**src/rtl/item_dispense_ctrl_if.sv**
```systemverilog
// Dispense request/response bundle between the transaction FSM (master)
// and item_dispense_ctrl (slave).
interface item_dispense_ctrl_if #(
  parameter int NUM_ITEMS = 4,
  parameter int SEL_W     = 2
);
  logic [SEL_W-1:0]     item_select;
  logic                 dispense_req;
  logic                 end_trans;
  logic                 restock;
  logic [NUM_ITEMS-1:0] item_out;
  logic                 busy;
  logic                 done;
  logic                 reject;
  logic [NUM_ITEMS-1:0] sold_out;

  modport master (
    output item_select, dispense_req, end_trans, restock,
    input  item_out, busy, done, reject, sold_out
  );

  modport slave (
    input  item_select, dispense_req, end_trans, restock,
    output item_out, busy, done, reject, sold_out
  );
endinterface

```
**src/rtl/item_dispense_ctrl.sv**
```systemverilog
// Validated one-hot item dispense controller with per-item stock tracking.
// Stock counters/sold-out logic are built only when DISPENSE_STOCK_EN is defined.
`ifdef DISPENSE_STOCK_EN
module item_stock_cnt #(
  parameter int STOCK_W    = 4,
  parameter int INIT_STOCK = 15
) (
  input  logic clk,
  input  logic rst_n,
  input  logic dec_i,
  input  logic load_i,
  output logic empty_o
);
  logic [STOCK_W-1:0] stock_q, stock_d;

  // Reload beats a same-cycle decrement; zero never wraps.
  always_comb begin
    stock_d = stock_q;
    if (load_i)                      stock_d = STOCK_W'(INIT_STOCK);
    else if (dec_i && stock_q != '0) stock_d = stock_q - 1'b1;
  end

  always_ff @(posedge clk or negedge rst_n) begin
    if (!rst_n) stock_q <= STOCK_W'(INIT_STOCK);
    else        stock_q <= stock_d;
  end

  assign empty_o = (stock_q == '0);
endmodule
`endif

module item_dispense_ctrl #(
  parameter int NUM_ITEMS    = 4,
  parameter int SEL_W        = 2,
  parameter int PULSE_CYCLES = 4,
  parameter int STOCK_W      = 4,
  parameter int INIT_STOCK   = 15
) (
  input  logic                 clk,
  input  logic                 rst_n,
  item_dispense_ctrl_if.slave  bus
);
  localparam int SEL_N = 1 << SEL_W;
  localparam logic [1:0] S_IDLE = 2'd0;
  localparam logic [1:0] S_DISP = 2'd1;
  localparam logic [1:0] S_DONE = 2'd2;
  localparam logic [NUM_ITEMS-1:0] ONE_HOT0 = {{(NUM_ITEMS-1){1'b0}}, 1'b1};

  logic [1:0]           state_q, state_d;
  logic [SEL_W-1:0]     idx_q, idx_d;
  logic [7:0]           cnt_q, cnt_d;
  logic                 reject_q, reject_d;
  logic [NUM_ITEMS-1:0] empty;
  logic [SEL_N-1:0]     empty_pad;
  logic                 sel_bad;

  // Pad so an out-of-range select can index safely.
  assign empty_pad = SEL_N'(empty);
  assign sel_bad   = (int'(bus.item_select) >= NUM_ITEMS) || empty_pad[bus.item_select];

  always_comb begin
    state_d  = state_q;
    idx_d    = idx_q;
    cnt_d    = cnt_q;
    reject_d = 1'b0;
    case (state_q)
      S_IDLE: begin
        if (bus.dispense_req && !bus.end_trans) begin
          if (sel_bad) begin
            reject_d = 1'b1;
          end else begin
            idx_d   = bus.item_select;
            cnt_d   = 8'(PULSE_CYCLES - 1);
            state_d = S_DISP;
          end
        end
      end
      S_DISP: begin
        if (bus.end_trans)    state_d = S_IDLE;
        else if (cnt_q == '0) state_d = S_DONE;
        else                  cnt_d   = cnt_q - 8'd1;
      end
      S_DONE:  state_d = S_IDLE;
      default: state_d = S_IDLE;
    endcase
  end

  always_ff @(posedge clk or negedge rst_n) begin
    if (!rst_n) begin
      state_q  <= S_IDLE;
      idx_q    <= '0;
      cnt_q    <= '0;
      reject_q <= 1'b0;
    end else begin
      state_q  <= state_d;
      idx_q    <= idx_d;
      cnt_q    <= cnt_d;
      reject_q <= reject_d;
    end
  end

  // end_trans cuts the actuator drive combinationally in every state.
  assign bus.item_out = (state_q == S_DISP && !bus.end_trans) ? (ONE_HOT0 << idx_q) : '0;
  assign bus.busy     = (state_q == S_DISP) || (state_q == S_DONE);
  assign bus.done     = (state_q == S_DONE);
  assign bus.reject   = reject_q;

`ifdef DISPENSE_STOCK_EN
  logic                 finish;
  logic [NUM_ITEMS-1:0] dec;

  assign finish = (state_q == S_DISP) && (cnt_q == '0) && !bus.end_trans;

  for (genvar g = 0; g < NUM_ITEMS; g++) begin : g_stock
    assign dec[g] = finish && (idx_q == SEL_W'(g));
    item_stock_cnt #(
      .STOCK_W    (STOCK_W),
      .INIT_STOCK (INIT_STOCK)
    ) u_cnt (
      .clk     (clk),
      .rst_n   (rst_n),
      .dec_i   (dec[g]),
      .load_i  (bus.restock),
      .empty_o (empty[g])
    );
  end

  assign bus.sold_out = empty;
`else
  logic unused_restock;
  assign unused_restock = bus.restock;
  assign empty          = '0;
  assign bus.sold_out   = '0;
`endif
endmodule
```
**src/flat_wrapper.sv**
```systemverilog
// flat-port wrapper written by rule: the top's interface ports become plain ports
module item_dispense_ctrl_flat 
#(
  parameter int NUM_ITEMS    = 4,
  parameter int SEL_W        = 2,
  parameter int PULSE_CYCLES = 4,
  parameter int STOCK_W      = 4,
  parameter int INIT_STOCK   = 15
)
  (clk, rst_n, bus_item_select, bus_dispense_req, bus_end_trans, bus_restock, bus_item_out, bus_busy, bus_done, bus_reject, bus_sold_out);
  item_dispense_ctrl_if #(.NUM_ITEMS(NUM_ITEMS), .SEL_W(SEL_W)) bus_i ();
  input  logic clk;
  input  logic rst_n;
  input wire logic [$bits(bus_i.item_select)-1:0] bus_item_select;
  input wire logic [$bits(bus_i.dispense_req)-1:0] bus_dispense_req;
  input wire logic [$bits(bus_i.end_trans)-1:0] bus_end_trans;
  input wire logic [$bits(bus_i.restock)-1:0] bus_restock;
  output wire logic [$bits(bus_i.item_out)-1:0] bus_item_out;
  output wire logic [$bits(bus_i.busy)-1:0] bus_busy;
  output wire logic [$bits(bus_i.done)-1:0] bus_done;
  output wire logic [$bits(bus_i.reject)-1:0] bus_reject;
  output wire logic [$bits(bus_i.sold_out)-1:0] bus_sold_out;
  assign bus_i.item_select = bus_item_select;
  assign bus_i.dispense_req = bus_dispense_req;
  assign bus_i.end_trans = bus_end_trans;
  assign bus_i.restock = bus_restock;
  assign bus_item_out = bus_i.item_out;
  assign bus_busy = bus_i.busy;
  assign bus_done = bus_i.done;
  assign bus_reject = bus_i.reject;
  assign bus_sold_out = bus_i.sold_out;
  item_dispense_ctrl #(.NUM_ITEMS(NUM_ITEMS), .SEL_W(SEL_W), .PULSE_CYCLES(PULSE_CYCLES), .STOCK_W(STOCK_W), .INIT_STOCK(INIT_STOCK)) u_core (.clk(clk), .rst_n(rst_n), .bus(bus_i));
endmodule
```
**config.mk**
```make
export PLATFORM = ihp-sg13g2
export DESIGN_NAME = item_dispense_ctrl_flat
export DESIGN_NICKNAME = d
export VERILOG_FILES = /design/src/rtl/item_dispense_ctrl_if.sv /design/src/rtl/item_dispense_ctrl.sv /design/src/flat_wrapper.sv
export SDC_FILE = /design/constraint.sdc
export NUM_CORES = 1
export LEC_CHECK = 0
export ABC_AREA = 0
export BUFFER_PORTS_ARGS = -buffer_cell sg13g2_buf_2
export CORE_AREA = 18 18 81 84
export CTS_CLUSTER_SIZE = 7
export DETAILED_ROUTE_END_ITERATION = 7
export DIE_AREA = 0 0 99 102
export GPL_TIMING_DRIVEN = 0
export PLACE_DENSITY = 0.61
export SLEW_MARGIN = 15
export SYNTH_ARGS = -nofsm -noshare
export SYNTH_HDL_FRONTEND = slang
export SYNTH_SLANG_ARGS = --single-unit
export TNS_END_PERCENT = 1
```
**constraint.sdc**
```tcl
create_clock -name clk -period 2.2 [get_ports clk]
set_clock_uncertainty 0.15 [all_clocks]
set_input_delay 0.11 -clock clk [delete_from_list [all_inputs] [get_ports clk]]
set_output_delay 0.11 -clock clk [all_outputs]
set_load 0.01 [all_outputs]
```
**ihp-sg13g2_excerpts/config.mk**
```make
# Some lines of ihp-sg13g2/config.mk
# A value set with ?= is a default, which the design's own settings replace.
export DONT_USE_CELLS += \
sg13g2_lgcp_1 \
sg13g2_sighold \
sg13g2_slgcp_1 \
sg13g2_dfrbp_2
export IO_PLACER_V ?= Metal2
export IO_PLACER_H ?= Metal3
export CORE_MARGIN ?= 17.5
export PLACE_DENSITY ?= 0.65
export MIN_ROUTING_LAYER    ?= Metal2
export MAX_ROUTING_LAYER    ?= Metal5
```
**ihp-sg13g2_excerpts/tech.lef**
```lef
# Some lines of ihp-sg13g2/lef/sg13g2_tech.lef
LAYER Metal1
  TYPE ROUTING ;
  DIRECTION HORIZONTAL ;
  PITCH 0.42 ;
  WIDTH 0.16 ;
END Metal1
LAYER Metal2
  TYPE ROUTING ;
  DIRECTION VERTICAL ;
  PITCH 0.48 ;
  WIDTH 0.20 ;
END Metal2
LAYER Metal3
  TYPE ROUTING ;
  DIRECTION HORIZONTAL ;
  PITCH 0.42 ;
  WIDTH 0.20 ;
END Metal3
LAYER Metal4
  TYPE ROUTING ;
  DIRECTION VERTICAL ;
  PITCH 0.48 ;
  WIDTH 0.20 ;
END Metal4
LAYER Metal5
  TYPE ROUTING ;
  DIRECTION HORIZONTAL ;
  PITCH 0.42 ;
  WIDTH 0.20 ;
END Metal5
# Some lines of ihp-sg13g2/lef/sg13g2_stdcell.lef
SITE CoreSite
  CLASS CORE ;
  SIZE 0.48 BY 3.78 ;
END CoreSite
```
**ihp-sg13g2_excerpts/setRC.tcl**
```tcl
# Some lines of ihp-sg13g2/setRC.tcl
# Resistance in kohm and capacitance in pF, per um of wire. Final timing uses extracted values instead.
set_layer_rc -layer Metal2 -resistance 2.53519E-03 -capacitance 1.69121E-04
set_layer_rc -layer Metal3 -resistance 1.54329E-03 -capacitance 1.82832E-04
set_layer_rc -layer Metal4 -resistance 6.31424E-04 -capacitance 1.66454E-04
set_layer_rc -layer Metal5 -resistance 6.84051E-04 -capacitance 8.57431E-05
set_wire_rc -signal -resistance 2.07259E-03 -capacitance 1.73072E-04
set_wire_rc -clock -resistance 2.48603E-03 -capacitance 1.44812E-04
```
**ihp-sg13g2_excerpts/cells.lib**
```liberty
/* Excerpt of the cell library that the flow read, with its values unchanged. It holds, for a
   selection of cell families, the type with the most instances after synthesis of run 1. Some cells
   of the worst setup path after synthesis of run 1 are included. Delay tables are given for some
   arcs of that path, cut to the rows and columns near its slews and loads. Where several tables fit
   an arc's edges, the slowest sets its delay; tables that set no delay on this path are left out.
   Further tables are examples, with their first few index points only. Other cells, attributes and
   tables are omitted. */
/* ihp-sg13g2/lib/sg13g2_stdcell_typ_1p20V_25C.lib */
library (sg13g2_stdcell_typ_1p20V_25C) {
  delay_model : table_lookup;
  capacitive_load_unit (1,pf);
  leakage_power_unit : "1pW";
  time_unit : "1ns";
  voltage_unit : "1V";
  input_threshold_pct_fall : 50;
  input_threshold_pct_rise : 50;
  nom_temperature : 25;
  nom_voltage : 1.2;
  output_threshold_pct_fall : 50;
  output_threshold_pct_rise : 50;
  slew_lower_threshold_pct_fall : 20;
  slew_lower_threshold_pct_rise : 20;
  slew_upper_threshold_pct_fall : 80;
  slew_upper_threshold_pct_rise : 80;
  operating_conditions (sg13g2_stdcell_typ_1p20V_25C) {
    process : 1;
    temperature : 25;
    voltage : 1.2;
  }
  lu_table_template (TIMING_DELAY_7x7ds1) {
    variable_1 : input_net_transition;
    variable_2 : total_output_net_capacitance;
  }
  power_lut_template (passive_POWER_7x1ds1) {
    variable_1 : input_transition_time;
  }
  cell (sg13g2_a22oi_1) {
    area : 10.8486;
    pin (Y) {
      direction : "output";
      function : "!((A1*A2)+(B1*B2))";
      max_capacitance : 0.3;
      timing () {
        related_pin : "A2";
        timing_sense : negative_unate;
        timing_type : combinational;
        when : "(A1 * B1)";
        cell_rise (TIMING_DELAY_7x7ds1) {
          index_1 ("0.0186, 0.0966");
          index_2 ("0.001, 0.0234");
          values ( \
            "0.0613914, 0.19217", \
            "0.0914372, 0.225951" \
          );
        }
      }
    }
    pin (A1) {
      direction : "input";
      capacitance : 0.00310361;
      rise_capacitance : 0.00308057;
      fall_capacitance : 0.00312665;
    }
    pin (A2) {
      direction : "input";
      capacitance : 0.00309569;
      rise_capacitance : 0.00314706;
      fall_capacitance : 0.00304433;
    }
    pin (B1) {
      direction : "input";
      capacitance : 0.00303787;
      rise_capacitance : 0.00317505;
      fall_capacitance : 0.0029007;
    }
    pin (B2) {
      direction : "input";
      capacitance : 0.00301539;
      rise_capacitance : 0.00307879;
      fall_capacitance : 0.002952;
    }
  }
  cell (sg13g2_dfrbpq_1) {
    area : 48.9888;
    cell_leakage_power : 510.516;
    pin (Q) {
      direction : "output";
      function : "IQ";
      max_capacitance : 0.3;
      timing () {
        related_pin : "CLK";
        timing_sense : non_unate;
        timing_type : rising_edge;
        cell_rise (TIMING_DELAY_7x7ds1) {
          index_1 ("0.0186, 0.0966");
          index_2 ("0.001, 0.0234");
          values ( \
            "0.156312, 0.221556", \
            "0.193883, 0.259702" \
          );
        }
      }
    }
    pin (CLK) {
      direction : "input";
      capacitance : 0.00276968;
      rise_capacitance : 0.00296935;
      fall_capacitance : 0.00253673;
      internal_power () {
        rise_power (passive_POWER_7x1ds1) {
          index_1 ("0.0186, 0.0966, 0.174");
          values ( \
            "0.0110468, 0.0106605, 0.0106869" \
          );
        }
      }
    }
    pin (D) {
      direction : "input";
      capacitance : 0.00141962;
      rise_capacitance : 0.00140953;
      fall_capacitance : 0.00142972;
    }
    pin (RESET_B) {
      direction : "input";
      capacitance : 0.00508666;
      rise_capacitance : 0.00509659;
      fall_capacitance : 0.00507838;
    }
    ff (IQ,IQN) {
      clear : "RESET_B'";
      clocked_on : "CLK";
      next_state : "D";
    }
  }
  cell (sg13g2_inv_1) {
    area : 5.4432;
    cell_leakage_power : 63.0032;
    pin (Y) {
      direction : "output";
      function : "!(A)";
      max_capacitance : 0.3;
    }
    pin (A) {
      direction : "input";
      capacitance : 0.00286745;
      rise_capacitance : 0.0029192;
      fall_capacitance : 0.00281571;
    }
  }
  cell (sg13g2_nand2b_1) {
    area : 9.072;
    pin (Y) {
      direction : "output";
      function : "!(!A_N*B)";
      max_capacitance : 0.3;
      timing () {
        related_pin : "B";
        timing_sense : negative_unate;
        timing_type : combinational;
        cell_fall (TIMING_DELAY_7x7ds1) {
          index_1 ("0.0966, 0.174, 0.3294");
          index_2 ("0.001, 0.0234, 0.039");
          values ( \
            "0.0611691, 0.167966, 0.232847", \
            "0.0754259, 0.198831, 0.266945", \
            "0.0940075, 0.24977, 0.326231" \
          );
        }
      }
    }
    pin (A_N) {
      direction : "input";
      capacitance : 0.00224218;
      rise_capacitance : 0.0022721;
      fall_capacitance : 0.00221226;
    }
    pin (B) {
      direction : "input";
      capacitance : 0.00302537;
      rise_capacitance : 0.00314371;
      fall_capacitance : 0.00290704;
    }
  }
  cell (sg13g2_nor2_1) {
    area : 7.2576;
    cell_leakage_power : 82.9235;
    pin (Y) {
      direction : "output";
      function : "!(A+B)";
      max_capacitance : 0.3;
    }
    pin (A) {
      direction : "input";
      capacitance : 0.00304068;
      rise_capacitance : 0.00301218;
      fall_capacitance : 0.00306918;
    }
    pin (B) {
      direction : "input";
      capacitance : 0.00291906;
      rise_capacitance : 0.00299277;
      fall_capacitance : 0.00284534;
    }
  }
  cell (sg13g2_nor2b_2) {
    area : 12.7008;
    pin (Y) {
      direction : "output";
      function : "!(A+!B_N)";
      max_capacitance : 0.6;
      timing () {
        related_pin : "B_N";
        timing_sense : positive_unate;
        timing_type : combinational;
        cell_rise (TIMING_DELAY_7x7ds1) {
          index_1 ("0.0186, 0.0966");
          index_2 ("0.001, 0.0468");
          values ( \
            "0.0785573, 0.213982", \
            "0.116584, 0.252127" \
          );
        }
      }
    }
    pin (A) {
      direction : "input";
      capacitance : 0.00567165;
      rise_capacitance : 0.00582798;
      fall_capacitance : 0.00551533;
    }
    pin (B_N) {
      direction : "input";
      capacitance : 0.00268047;
      rise_capacitance : 0.00272502;
      fall_capacitance : 0.00263592;
    }
  }
  cell (sg13g2_o21ai_1) {
    area : 9.072;
    cell_leakage_power : 126.64;
    pin (Y) {
      direction : "output";
      function : "!((A1+A2)*B1)";
      max_capacitance : 0.3;
    }
    pin (A1) {
      direction : "input";
      capacitance : 0.00337155;
      rise_capacitance : 0.00346418;
      fall_capacitance : 0.00327892;
    }
    pin (A2) {
      direction : "input";
      capacitance : 0.0033406;
      rise_capacitance : 0.00352754;
      fall_capacitance : 0.00315366;
    }
    pin (B1) {
      direction : "input";
      capacitance : 0.00320963;
      rise_capacitance : 0.00329962;
      fall_capacitance : 0.00311964;
    }
  }
  cell (sg13g2_or4_2) {
    area : 16.3296;
    pin (X) {
      direction : "output";
      function : "(A+B+C+D)";
      max_capacitance : 0.6;
      timing () {
        related_pin : "B";
        timing_sense : positive_unate;
        timing_type : combinational;
        cell_fall (TIMING_DELAY_7x7ds1) {
          index_1 ("0.0186, 0.0966");
          index_2 ("0.001, 0.0468");
          values ( \
            "0.226724, 0.332151", \
            "0.253257, 0.358617" \
          );
        }
      }
    }
    pin (A) {
      direction : "input";
      capacitance : 0.00256792;
      rise_capacitance : 0.0025786;
      fall_capacitance : 0.00255723;
    }
    pin (B) {
      direction : "input";
      capacitance : 0.00249513;
      rise_capacitance : 0.00252724;
      fall_capacitance : 0.00246302;
    }
    pin (C) {
      direction : "input";
      capacitance : 0.0024635;
      rise_capacitance : 0.00251222;
      fall_capacitance : 0.00241478;
    }
    pin (D) {
      direction : "input";
      capacitance : 0.00237806;
      rise_capacitance : 0.00248319;
      fall_capacitance : 0.00227294;
    }
  }
}
```
After elaboration in Yosys (flattened, before gate mapping)
Cells that the tools add are included.
- register bits after elaboration: 13
- latch bits: 0
- memory bits (writable): 0
- ROM bits: 0
- bits of input ports: 7
- output and inout bits: 11
- word-level logic and storage cells: 41
- memories: 0
- $add $sub $neg: 1
- $mul: 0
- div/mod/pow operators: 0
- order comparisons: 1
- equality and inequality tests: 7
- shift-type cells: 1
- mux-type cells: 16
- bitwise operators: 1
- reduce and logical (&&, ||, !) cells: 10
- operators by type and width (cell ; count):
    $mux 8 ; 4
    $pmux 8 s2 ; 1
    $logic_not 8->1 ; 1
    $mux 2 ; 4
    $sub 8x1->8 const B ; 1
    $ne 2x2->1 const B ; 3
    $reduce_and 3->1 ; 2
    $reduce_and 5->1 ; 1
    $mux 1 ; 4
    $mux 4 ; 1
    $pmux 2 s2 ; 1
    $shl 1x2->4 const A ; 1
    $lt 2x3->1 const B ; 1
    $ne 3x2->1 const B ; 1
    $bmux 1 s2 ; 1
    $eq 2x1->1 const B ; 1
    $eq 2x2->1 const B ; 1
    $logic_and 1x1->1 ; 2
    $logic_not 2->1 ; 1
    $ne 2x1->1 const B ; 1
    $reduce_bool 2->1 ; 1
    $logic_not 1->1 ; 1
    $logic_or 1x1->1 ; 1
    $not 1->1 ; 1

Logic depth before layout (Yosys ltp)
Gate-level depths: netlist of run 1.
- depth after elaboration: 5
- gate-level depth with buffers: 5
- mapped depth without buffers: 4

Least setup slack after synthesis of run 1
Ideal clock, no wire load.
- path kind: flip-flop to flip-flop
- start: register u_core.state_q[0]
- end: register u_core.cnt_q[5]
- setup time: 0.126 ns
- data arrival time: 0.806 ns
- required time: 1.924 ns
- path slack: 1.118 ns
- stages on the path, launching flop included: 5
- buffers on the path: 0
- period minus slack after synthesis: 1.082 ns
- cells stage by stage: dfrbpq_1 -> nor2b_2 -> nand2b_1 -> or4_2 -> a22oi_1
- longest elaborated chain between the ends: 3
- elaborated cells on any way between the ends: 9
- those cells by class: eq/ne: 5; mux: 1; reduce/logical: 3
- ends and longest elaborated chain (what ; RTL line ; source):
    start: declaration ; item_dispense_ctrl.sv:49 ; logic [1:0] state_q, state_d;
    start signal: assignment ; item_dispense_ctrl.sv:95 ; state_q <= state_d;
    $eq 2x1->1 or $logic_not 2->1 (tied branches) ; item_dispense_ctrl.sv:66 ; case (state_q)
    $ne 2x2->1 (no line), or another cell as far along ; n/a ;
    $reduce_and 5->1 (no line) ; n/a ;
    end signal: assignment ; item_dispense_ctrl.sv:97 ; cnt_q <= cnt_d;
    end: declaration ; item_dispense_ctrl.sv:51 ; logic [7:0] cnt_q, cnt_d;
Parallel ways exist; a longest one is shown, timed or not.
A chain may end at the register's enable or synchronous reset.

Final worst setup path of run 1
- start: register u_core.state_q[0]
- end: output bus_item_out[3]
- longest elaborated chain between the ends: 3
- ends and longest elaborated chain (what ; RTL line ; source):
    $eq 2x1->1 ; item_dispense_ctrl.sv:103 ; assign bus.item_out = (state_q == S_DISP && !bus.end_trans) ? (ONE_HOT0 << idx_q) : '0;
    $logic_and 1x1->1 ; item_dispense_ctrl.sv:103 ;
    $mux 4 ; item_dispense_ctrl.sv:103 ;
    end: declaration ; flat_wrapper.sv:18 ; output wire logic [$bits(bus_i.item_out)-1:0] bus_item_out;
Every way passes these cells.

Cells and area after synthesis of run 1, for the excerpt's cell types
- cells by type (cell ; count ; area (sq um)):
    dfrbpq_1 ; 12 ; 587.9
    inv_1 ; 8 ; 43.5
    o21ai_1 ; 6 ; 54.4
    nor2_1 ; 6 ; 43.5
    a22oi_1 ; 3 ; 32.5
    nand2b_1 ; 2 ; 18.1
    or4_2 ; 1 ; 16.3
    nor2b_2 ; 1 ; 12.7
    other types (18) ; 40 ; 426.4
    all cells ; 79 ; 1235.5

Worst setup path after synthesis of run 1, arc by arc
Ideal clock, no wire load.
- path kind: flip-flop to flip-flop
- clock arrival at the launching flip-flop: 0.0000 ns
- arc by arc (cell ; timing arc ; edge in and out ; slew at the input (ns) ; fanout ; load capacitance (pF) ; arc delay (ns) ; output arrival (ns)):
    dfrbpq_1 ; CLK -> Q ; rise -> rise ; 0.0000 ; 6 ; 0.0170 ; 0.1940 ; 0.1940
    nor2b_2 ; B_N -> Y ; rise -> rise ; 0.0787 ; 7 ; 0.0216 ; 0.1688 ; 0.3627
    nand2b_1 ; B -> Y ; rise -> fall ; 0.1090 ; 4 ; 0.0111 ; 0.1126 ; 0.4754
    or4_2 ; B -> X ; fall -> fall ; 0.0843 ; 1 ; 0.0030 ; 0.2538 ; 0.7292
    a22oi_1 ; A2 -> Y ; fall -> rise ; 0.0520 ; 1 ; 0.0014 ; 0.0767 ; 0.8058
- data arrival time: 0.8058 ns
- required time: 1.9236 ns
- path slack: 1.1177 ns

==> run_results.csv, run 1 <==
group,metric,value,unit
logic_synthesis,avgSynthCellArea,15.6,um2
timing,slew_viol_final,0,
floorplan,die_w,99,um
grt,grt_pass1_wl,3.52,mm
route,dr.pass1.iters,2,
layout,fin_nets,110,
floorplan,die_h,102,um
floorplan,core,0.00401,mm2
critical_path,cp_max_fo,6,
grt,grt_usage,3.20,%
logic_synthesis,synthCells,79,
outcome,status,"finished clean",
placement,gp_congestion,0.439,
placement,port_buffers,11,
clock_network,clock_latency,170,ps
layout,final_cells,101,
route,drt_iter0_drc,28,
clock_network,cts_made_buffers,3,
clock_network,cts_root_buffer,"buf_2",
layout,mostFrequentLayoutCell,"buf_2",
clock_network,cts_tree,"done",
job,cap_violations,0,
critical_path,critPathArrivalTime,1040,ps
critical_path,criticalPathCategory,"flop to primary output",
timing,drv_fanout,0,
logic_synthesis,synthFlopType,"dfrbpq_1",
placement,hpwl,1.77,mm
logic_synthesis,synth.distinct_cells,26,
layout,antennaDiodeCount,0,
grt,antenna_found_initial,0,
pwr,ir_drop,2.22,mV
timing,fmax,772,MHz
timing,period_minus_slack,1300,ps
timing,rsz0062_at_grt,"false",
layout,final_cell_mix,"14 x buf_2, 12 x dfrbpq_1, 8 x inv_1",
grt,grt_max_degree,9,
clock_network,cts_resized,0,
floorplan,dieArea,0.0101,mm2
grt,grt_pass1_vias,630,
route,ant_nets,0,
route,viasPerCell,5.75,
critical_path,cp-start-kind,"flop",
critical_path,critPathCaptureType,"primary output",
timing,max_slew_margin,90.8,%
clock_network,cts.reportedPaths.clkPinSlew,70,ps
logic_synthesis,ys_warn_count,1,
route,wirelength,2.17,mm
timing,hold_violations,0,
route,drc,0,
floorplan,initial_core_util,30.8,%
floorplan,tapCellCount,0,
layout,fin_util,35.9,%
timing,tns,0,ps
layout,area_delta_synth_final,16.4,%
timing,tightest_slew,231,ps
logic_synthesis,netlist_area,0.00124,mm2
critical_path,crit_start,"u_core.state_q[0]",
critical_path,ff2ff_path_depth,4,
logic_synthesis,yosysSeqAreaShare,47.6,%
worst_hold_path,worst_hold_path_type,"input pin to flop",
route,routedWlPerCell,21.5,um
route,vias,581,
pwr,cellLeakagePower,166,nW
critical_path,endpoint,"bus_item_out[3]",
clock_network,cts_num_sinks,12,
timing,finalSetupViolations,0,
critical_path,r2r_end,"u_core.cnt_q[5]",
logic_synthesis,ys_ff_latch,12,
clock_network,cts_max_level,1,
critical_path,timing.reg2reg.setup_slack,970,ps
critical_path,cp_data_required_time,1940,ps
clock_network,clockBufferDepth,2,
placement,dp.cells,96,
grt,grt_overflow,0,
timing,period_share,58.9,%
critical_path,rr_startpoint,"u_core.state_q[0]",
layout,drive_gt1_share,18.8,%
clock_network,postCtsSetupBuffers,0,
pwr,power_density,428,mW/mm2
floorplan,io-pin-count,18,
floorplan,rows,17,
-- layout make-up --
type	instances	area, um2
fillers	261	2570
flip-flops and latches	12	588
multi-input cells	52	546
repair buffers	15	147
plain buffers	6	50.8
inverters	8	43.5
tie cells	5	36.3
clock buffers	3	27.2
-- sequential cells by signal, indices dropped and copies added (netlist names) --
| name | count |
|---|---|
| u_core.idx_q | 2 |
| u_core.cnt_q | 8 |
| u_core.state_q | 2 |
-- where the power goes --
part           switching [mW]  internal (mW)
registers              0.0469          0.367
clock network          0.0433         0.0273
logic                  0.0662         0.0658
total                   0.156          0.460
-- what timing repair did --
item	CTS	global route
hold endpoints to repair	2	0
hold buffers	2	0
setup endpoints to repair	0	0
-- cell families (layout without fill, tap and decap cells) --
group | Yosys count | count (layout) | share of synthesized area (%)
multiplexers | 3 | 3 | 4.41
flip-flops | 12 | 12 | 47.6
AND/OR/NAND/NOR | 35 | 35 | 28.6
buffers and inverters | 14 | 32 | 7.64
other | 1 | 5 | 0.587
AO/OA/AOI/OAI | 14 | 14 | 11.2
-- worst max-delay path: stages, from the launching register on --
cell and delay (ps):
dfrbpq_1 240, nand2b_1 140, nor2_1 210, nand2_1 120, nor2_1 70, buf_2 90
-- per-stage QoR --
step	hold WS (ps)	instance area [um2]	power, mW	setup WS (ps)
final	44.8	1440	0.616	905
after global placement	132	1360	0.544	986
after CTS	41.4	1440	0.619	890
after detailed placement	137	1380	0.548	982
after floorplan	57.0	1260	0.510	1120
after global routing	52.4	1440	0.650	762
-- routing by layer --
layer,vias to the layer above,global-route usage [%],wire length (um)
Metal4,0,0,15
Metal3,4,5.35,1030
Metal1,320,-,-
Metal2,257,7.66,1130
Metal5,-,0,0
-- cells in the mapped netlist (2+ instances only) --
cell type | instances | area share (%)
a21oi_1 | 4 | 2.9
nand3_1 | 2 | 1.5
mux2_1 | 3 | 4.4
nor4_2 | 2 | 3.5
nor3_1 | 4 | 2.9
nand2_1 | 4 | 2.3
buf_1 | 5 | 2.9
dfrbpq_1 | 12 | 48
nand2b_1 | 2 | 1.5
inv_1 | 8 | 3.5
a22oi_1 | 3 | 2.6
nor2b_1 | 4 | 2.9
nor2_1 | 6 | 3.5
and2_1 | 2 | 1.5
o21ai_1 | 6 | 4.4
nor4_1 | 2 | 1.8
-- how the worst min path moves through the flow --
stage / start / to / slack, ps / depth (start not counted)
6_report: bus_end_trans / u_core.cnt_q[4] / 40 / 4
5_1_grt: bus_end_trans / u_core.cnt_q[4] / 50 / 4
4_1_cts: bus_end_trans / u_core.cnt_q[4] / 40 / 4
3_3_place_gp: u_core.cnt_q[7] / u_core.cnt_q[7] / 130 / 2
2_1_floorplan: rst_n / u_core.cnt_q[0] / 60 / 0
3_5_place_dp: u_core.cnt_q[7] / u_core.cnt_q[7] / 140 / 2
Note: power is estimated with default switching activity, not from simulation.
==> inputs of run 2 (changes only) <==
==> constraint.sdc (replaced) <==
create_clock -name clk -period 1.29 [get_ports clk]
set_clock_uncertainty 0.15 [all_clocks]
set_input_delay 0.0645 -clock clk [delete_from_list [all_inputs] [get_ports clk]]
set_output_delay 0.0645 -clock clk [all_outputs]
set_load 0.01 [all_outputs]
==> run 2 against run 1 <==
Sequential cell count unchanged. Utilization up 1.2 points. Power grew 72%. Clock power rose by 72%. Die area did not move.
==> run_results.csv, run 2 (same netlist as run 1, synthesis figures left out) <==
group,metric,value,unit
outcome,status,"finished clean",
clock_network,cts_root_buffer,"buf_2",
critical_path,ff2ff_path_depth,5,
floorplan,io-pin-count,18,
pwr,cellLeakagePower,164,nW
layout,largest_register_ff_count,8,
route,viasPerCell,5.84,
placement,dp.cells,96,
timing,finalSetupViolations,0,
timing,drv_fanout,0,
route,drt_iter0_drc,22,
route,routedWlPerCell,21.0,um
clock_network,clockBufferDepth,2,
critical_path,criticalPathCategory,"flop to flop",
timing,period_share,93.3,%
route,wirelength,2.21,mm
grt,grt_max_degree,9,
placement,placed_cell_area,0.00138,mm2
route,dr.pass1.iters,4,
route,ant_nets,0,
floorplan,initial_core_util,30.8,%
timing,max_slew_margin,90.7,%
critical_path,crit_path_cell_trace,"nor4_2 > nand3_1 > and2_1 > buf_4 > mux2_1",
placement,hpwl,1.77,mm
timing,rsz0062_at_grt,"true",
grt,grt_overflow,0,
worst_hold_path,worstHoldEndpoint,"u_core.idx_q[1]",
critical_path,path_delay_family,"simple AND/OR/NAND/NOR gates",
clock_network,cts_tree,"done",
timing,fmax,831,MHz
timing,slew_viol_final,0,
job,cap_violations,0,
layout,antennaDiodeCount,0,
timing,hold_violations,0,
clock_network,clock_latency,170,ps
critical_path,cp_max_fo,7,
critical_path,path_buf_inv,1,
critical_path,critPathCaptureType,"flop",
layout,drive_gt1_share,20.0,%
route,vias,613,
layout,area_delta_synth_final,20.3,%
critical_path,rr_startpoint,"u_core.cnt_q[4]",
critical_path,r2r_end,"u_core.cnt_q[0]",
layout,top_register,"u_core.cnt_q",
placement,port_buffers,11,
critical_path,cp_slowest_cell,"dfrbpq_1",
clock_network,cts.reportedPaths.clkPinSlew,70,ps
route,drc,0,
layout,final_cells,105,
floorplan,dieArea,0.0101,mm2
layout,mostFrequentLayoutCell,"buf_2",
clock_network,cts_num_sinks,12,
placement,gp_congestion,0.439,
critical_path,critPathArrivalTime,1110,ps
grt,grt_pass1_vias,637,
pwr,ir_drop,3.77,mV
layout,top_regs,"u_core.cnt_q (8), u_core.idx_q (2), u_core.state_q (2)",
floorplan,die_h,102,um
timing,tightest_slew,232,ps
clock_network,cts_max_level,1,
pwr,power_density,713,mW/mm2
floorplan,tapCellCount,0,
clock_network,cts_made_buffers,3,
critical_path,critPathMaxStageDelay,240,ps
floorplan,die_w,99,um
critical_path,cp_data_required_time,1200,ps
floorplan,rows,17,
critical_path,timing.reg2reg.setup_slack,90,ps
grt,grt_usage,3.23,%
layout,final_cell_mix,"14 x buf_2, 12 x dfrbpq_1, 10 x buf_1",
timing,tns,0,ps
timing,period_minus_slack,1200,ps
worst_hold_path,worst_hold_path_type,"input pin to flop",
critical_path,cp-start-kind,"flop",
worst_hold_path,worst_hold_path.num_cells,3,
worst_hold_path,hp-start,"bus_dispense_req",
grt,grt_pass1_wl,3.56,mm
grt,antenna_found_initial,0,
layout,design_area,0.00149,mm2
floorplan,core,0.00401,mm2
layout,fin_nets,114,
run 2: cell types whose count changed in the layout (fill, tap and decap cells not counted):
cell,before,now
buf_1,7,10
dlygate4sd3_1,2,3
nand2b_1,2,1
nand2b_2,0,1
nor2_1,6,5
nor2_2,0,1
run 2: worst max path at each step:
stage          depth (start not counted)         startpoint              end  slack, ps
6_report                               5    u_core.cnt_q[4]  u_core.cnt_q[0]         90
5_1_grt                                5    u_core.cnt_q[4]  u_core.cnt_q[0]         -6
4_1_cts                                5  u_core.state_q[0]  bus_item_out[1]         30
3_5_place_dp                           4  u_core.state_q[0]  u_core.cnt_q[5]         70
3_3_place_gp                           4  u_core.state_q[0]  u_core.cnt_q[5]         80
2_1_floorplan                          4  u_core.state_q[0]  u_core.cnt_q[5]        210
run 2: area by class of cell:
class	count	area (um2)
clock buffer	3	27.2
fill	257	2520
multi-input combinational	52	555
tie	5	36.3
inverter	8	43.5
timing repair buffer	19	185
buffer	6	50.8
sequential	12	588
run 2: routing by layer:
layer | part of all wire, % | GRT usage, % | vias to the layer above | routed length, um
Metal4 | 0.86 | 0 | 0 | 19
Metal3 | 48 | 5.39 | 4 | 1060
Metal5 | 0 | 0 | - | 0
Metal2 | 51 | 7.76 | 282 | 1130
Metal1 | - | - | 327 | -
run 2: timing repair:
item | in CTS | in global routing
endpoints found under the hold margin | 3 | 0
hold buffers | 3 | 0
endpoints found under the setup margin | 0 | 6
gates resized for setup | 0 | 2
setup buffers | 0 | 3
run 2: where the power goes:
group / internal (mW) / switching, mW
Combinational: 0.117 / 0.115
Sequential: 0.625 / 0.0801
Clock: 0.0466 / 0.0748
run 2: worst min-delay path: stages:
cell and delay (ps):
buf_2 60, nand3b_1 60, mux2_1 130
run 2: metrics by stage:
step | util (%) | power [mW] | hold slack (ps) | worst slack (ps)
after floorplan | - | 0.869 | 11.5 | 208
after global placement | 34.0 | 0.927 | 113 | 76.0
after detailed placement | 34.4 | 0.934 | 114 | 72.4
after CTS | 36.3 | 1.06 | 32.8 | 25.6
after global routing | 37.1 | 1.12 | 28.2 | -6.24
final | 37.1 | 1.06 | 33.9 | 86.9
==> inputs of run 3 (changes only) <==
--- a/config.mk
+++ b/config.mk
@@ -7,10 +7,10 @@
 export LEC_CHECK = 0
 export ABC_AREA = 0
 export BUFFER_PORTS_ARGS = -buffer_cell sg13g2_buf_2
-export CORE_AREA = 18 18 81 84
+export CORE_AREA = 25 25 88 91
 export CTS_CLUSTER_SIZE = 7
 export DETAILED_ROUTE_END_ITERATION = 7
-export DIE_AREA = 0 0 99 102
+export DIE_AREA = 0 0 113 116
 export GPL_TIMING_DRIVEN = 0
 export PLACE_DENSITY = 0.61
 export SLEW_MARGIN = 15
==> run 3 against run 2 <==
Sequential cell count is the same. Register-to-register slack improved by 30 ps. First-iteration DRC count rose to 3.4 times the previous value. Cell count decreased by 1.9%. Worst setup slack gained 25 ps. Sequential power is essentially flat. Sequential share of layout area grew 0.39 points. Combinational power hardly changed. Global-route usage down 0.54 points. Clock power about the same. Clock-buffer cell count unchanged.
==> run_results.csv, run 3 (same netlist as run 1, synthesis figures left out) <==
group,metric,value,unit
outcome,status,"finished clean",
critical_path,criticalPathCategory,"flop to flop",
route,routedWlPerCell,22.8,um
critical_path,cp_slowest_cell,"or4_2",
grt,grt_pass1_vias,634,
route,drt_iter0_drc,75,
timing,slew_viol_final,0,
route,ant_nets,0,
timing,drv_fanout,0,
clock_network,cts_num_sinks,12,
route,drc,0,
pwr,ir_drop,2.81,mV
layout,fin_nets,112,
floorplan,dieArea,0.0131,mm2
clock_network,clock_latency,170,ps
timing,tightest_slew,246,ps
placement,port_buffers,11,
pwr,total_power,1.06,mW
layout,final_cells,103,
route,dr.pass1.iters,4,
floorplan,tapCellCount,0,
layout,largest_register_ff_count,8,
grt,grt_overflow,0,
critical_path,cp-start-kind,"flop",
critical_path,critPathCaptureType,"flop",
floorplan,die_w,113,um
critical_path,critPathMaxStageDelay,270,ps
timing,finalSetupViolations,0,
layout,mostFrequentLayoutCell,"buf_2",
clock_network,cts_max_level,1,
timing,hold_violations,0,
grt,grt_max_degree,9,
layout,antennaDiodeCount,0,
timing,max_slew_margin,90.2,%
timing,fmax,849,MHz
clock_network,cts.reportedPaths.clkPinSlew,60,ps
critical_path,critPathArrivalTime,1070,ps
clock_network,cts_made_buffers,3,
grt,grt_pass1_wl,3.89,mm
route,viasPerCell,5.90,
layout,top_register,"u_core.cnt_q",
layout,final_cell_mix,"14 x buf_2, 12 x dfrbpq_1, 8 x inv_1, 8 x buf_1, 6 x o21ai_1",
pwr,power_density,718,mW/mm2
critical_path,cp_data_required_time,1180,ps
clock_network,cts_root_buffer,"buf_2",
grt,grt_usage,2.69,%
critical_path,path_delay_family,"simple AND/OR/NAND/NOR gates",
floorplan,initial_core_util,30.8,%
worst_hold_path,worst_hold_path_type,"input pin to flop",
floorplan,die_h,116,um
layout,area_delta_synth_final,19.1,%
layout,drive_gt1_share,20.4,%
placement,hpwl,1.86,mm
timing,rsz0062_at_grt,"false",
critical_path,timing.reg2reg.setup_slack,110,ps
timing,tns,0,ps
clock_network,clockBufferDepth,2,
floorplan,core,0.00401,mm2
layout,top_regs,"u_core.cnt_q (8), u_core.idx_q (2), u_core.state_q (2)",
layout,n_fill_cell,270,
placement,gp_congestion,0.521,
route,vias,608,
grt,antenna_found_initial,0,
route,wirelength,2.35,mm
critical_path,crit_path_cell_trace,"nor2b_2 > nand2b_1 > or4_2 > a22oi_1",
floorplan,io-pin-count,18,
pwr,cellLeakagePower,163,nW
timing,whs,37.2,ps
clock_network,cts_tree,"done",
job,cap_violations,0,
placement,dp.cells,96,
timing,period_share,91.3,%
timing,period_minus_slack,1180,ps
layout,fin_util,36.7,%
critical_path,cp_max_fo,6,
floorplan,rows,17,
critical_path,path_buf_inv,0,
-- run 3: cell count changes in the layout (fill, tap and decap cells not counted) --
cell   change
buf_1      -2
-- run 3: repair_timing --
action                     in CTS  in global routing
setup buffers                   1                  0
hold endpoints to repair        3                  0
setup endpoints to repair       1                  4
pin swaps                       0                  1
hold buffers                    3                  0
resized for setup               0                  2
-- run 3: worst paths after layout --
kind                       cells after the start                 to               from
setup / recovery                               4    u_core.cnt_q[5]  u_core.state_q[0]
hold / removal                                 3    u_core.idx_q[1]   bus_dispense_req
setup reg to reg                               4    u_core.cnt_q[5]  u_core.state_q[0]
hold reg to reg                                2    u_core.cnt_q[7]    u_core.cnt_q[7]
max in group asynchronous                      2    u_core.cnt_q[1]              rst_n
min in group asynchronous                      2  u_core.state_q[0]              rst_n
-- run 3: report_power, final --
part	internal, mW	total (mW)	switching (mW)
sequential	0.626	0.704	0.0778
clock	0.0466	0.121	0.0739
combinational	0.112	0.233	0.120
total	0.785	1.06	0.272
-- run 3: per-layer routing --
| metal | global-route usage [%] | routed length [um] | vias to the layer above |
|---|---|---|---|
| Metal5 | 0 | 0 | - |
| Metal2 | 6.89 | 1170 | 278 |
| Metal3 | 4.14 | 1150 | 7 |
| Metal1 | - | - | 323 |
| Metal4 | 0 | 22 | 0 |
-- run 3: area by class of cell --
class,count,area [um2],share of cell area (%)
Timing Repair Buffer,17,171,11.6
Clock buffer,3,27.2,1.85
Inverter,8,43.5,2.96
Sequential cell,12,588,40.0
Buffer,6,50.8,3.45
Multi-Input combinational cell,52,555,37.7
Tie cell,5,36.3,2.47
-- run 3: worst register-to-register path: stages (launching register included) --
cell and delay [ps]:
dfrbpq_1 260, nor2b_2 150, nand2b_1 130, or4_2 270
a22oi_1 100
-- run 3: through the flow --
| step | cell area [um2] | setup WS, ps |
|---|---|---|
| 2_1_floorplan | 1260 | 208 |
| 3_3_place_gp | 1360 | 47.8 |
| 3_5_place_dp | 1380 | 34.6 |
| 4_1_cts | 1460 | 4.28 |
| 5_1_grt | 1470 | 2.67 |
| 6_report | 1470 | 112 |
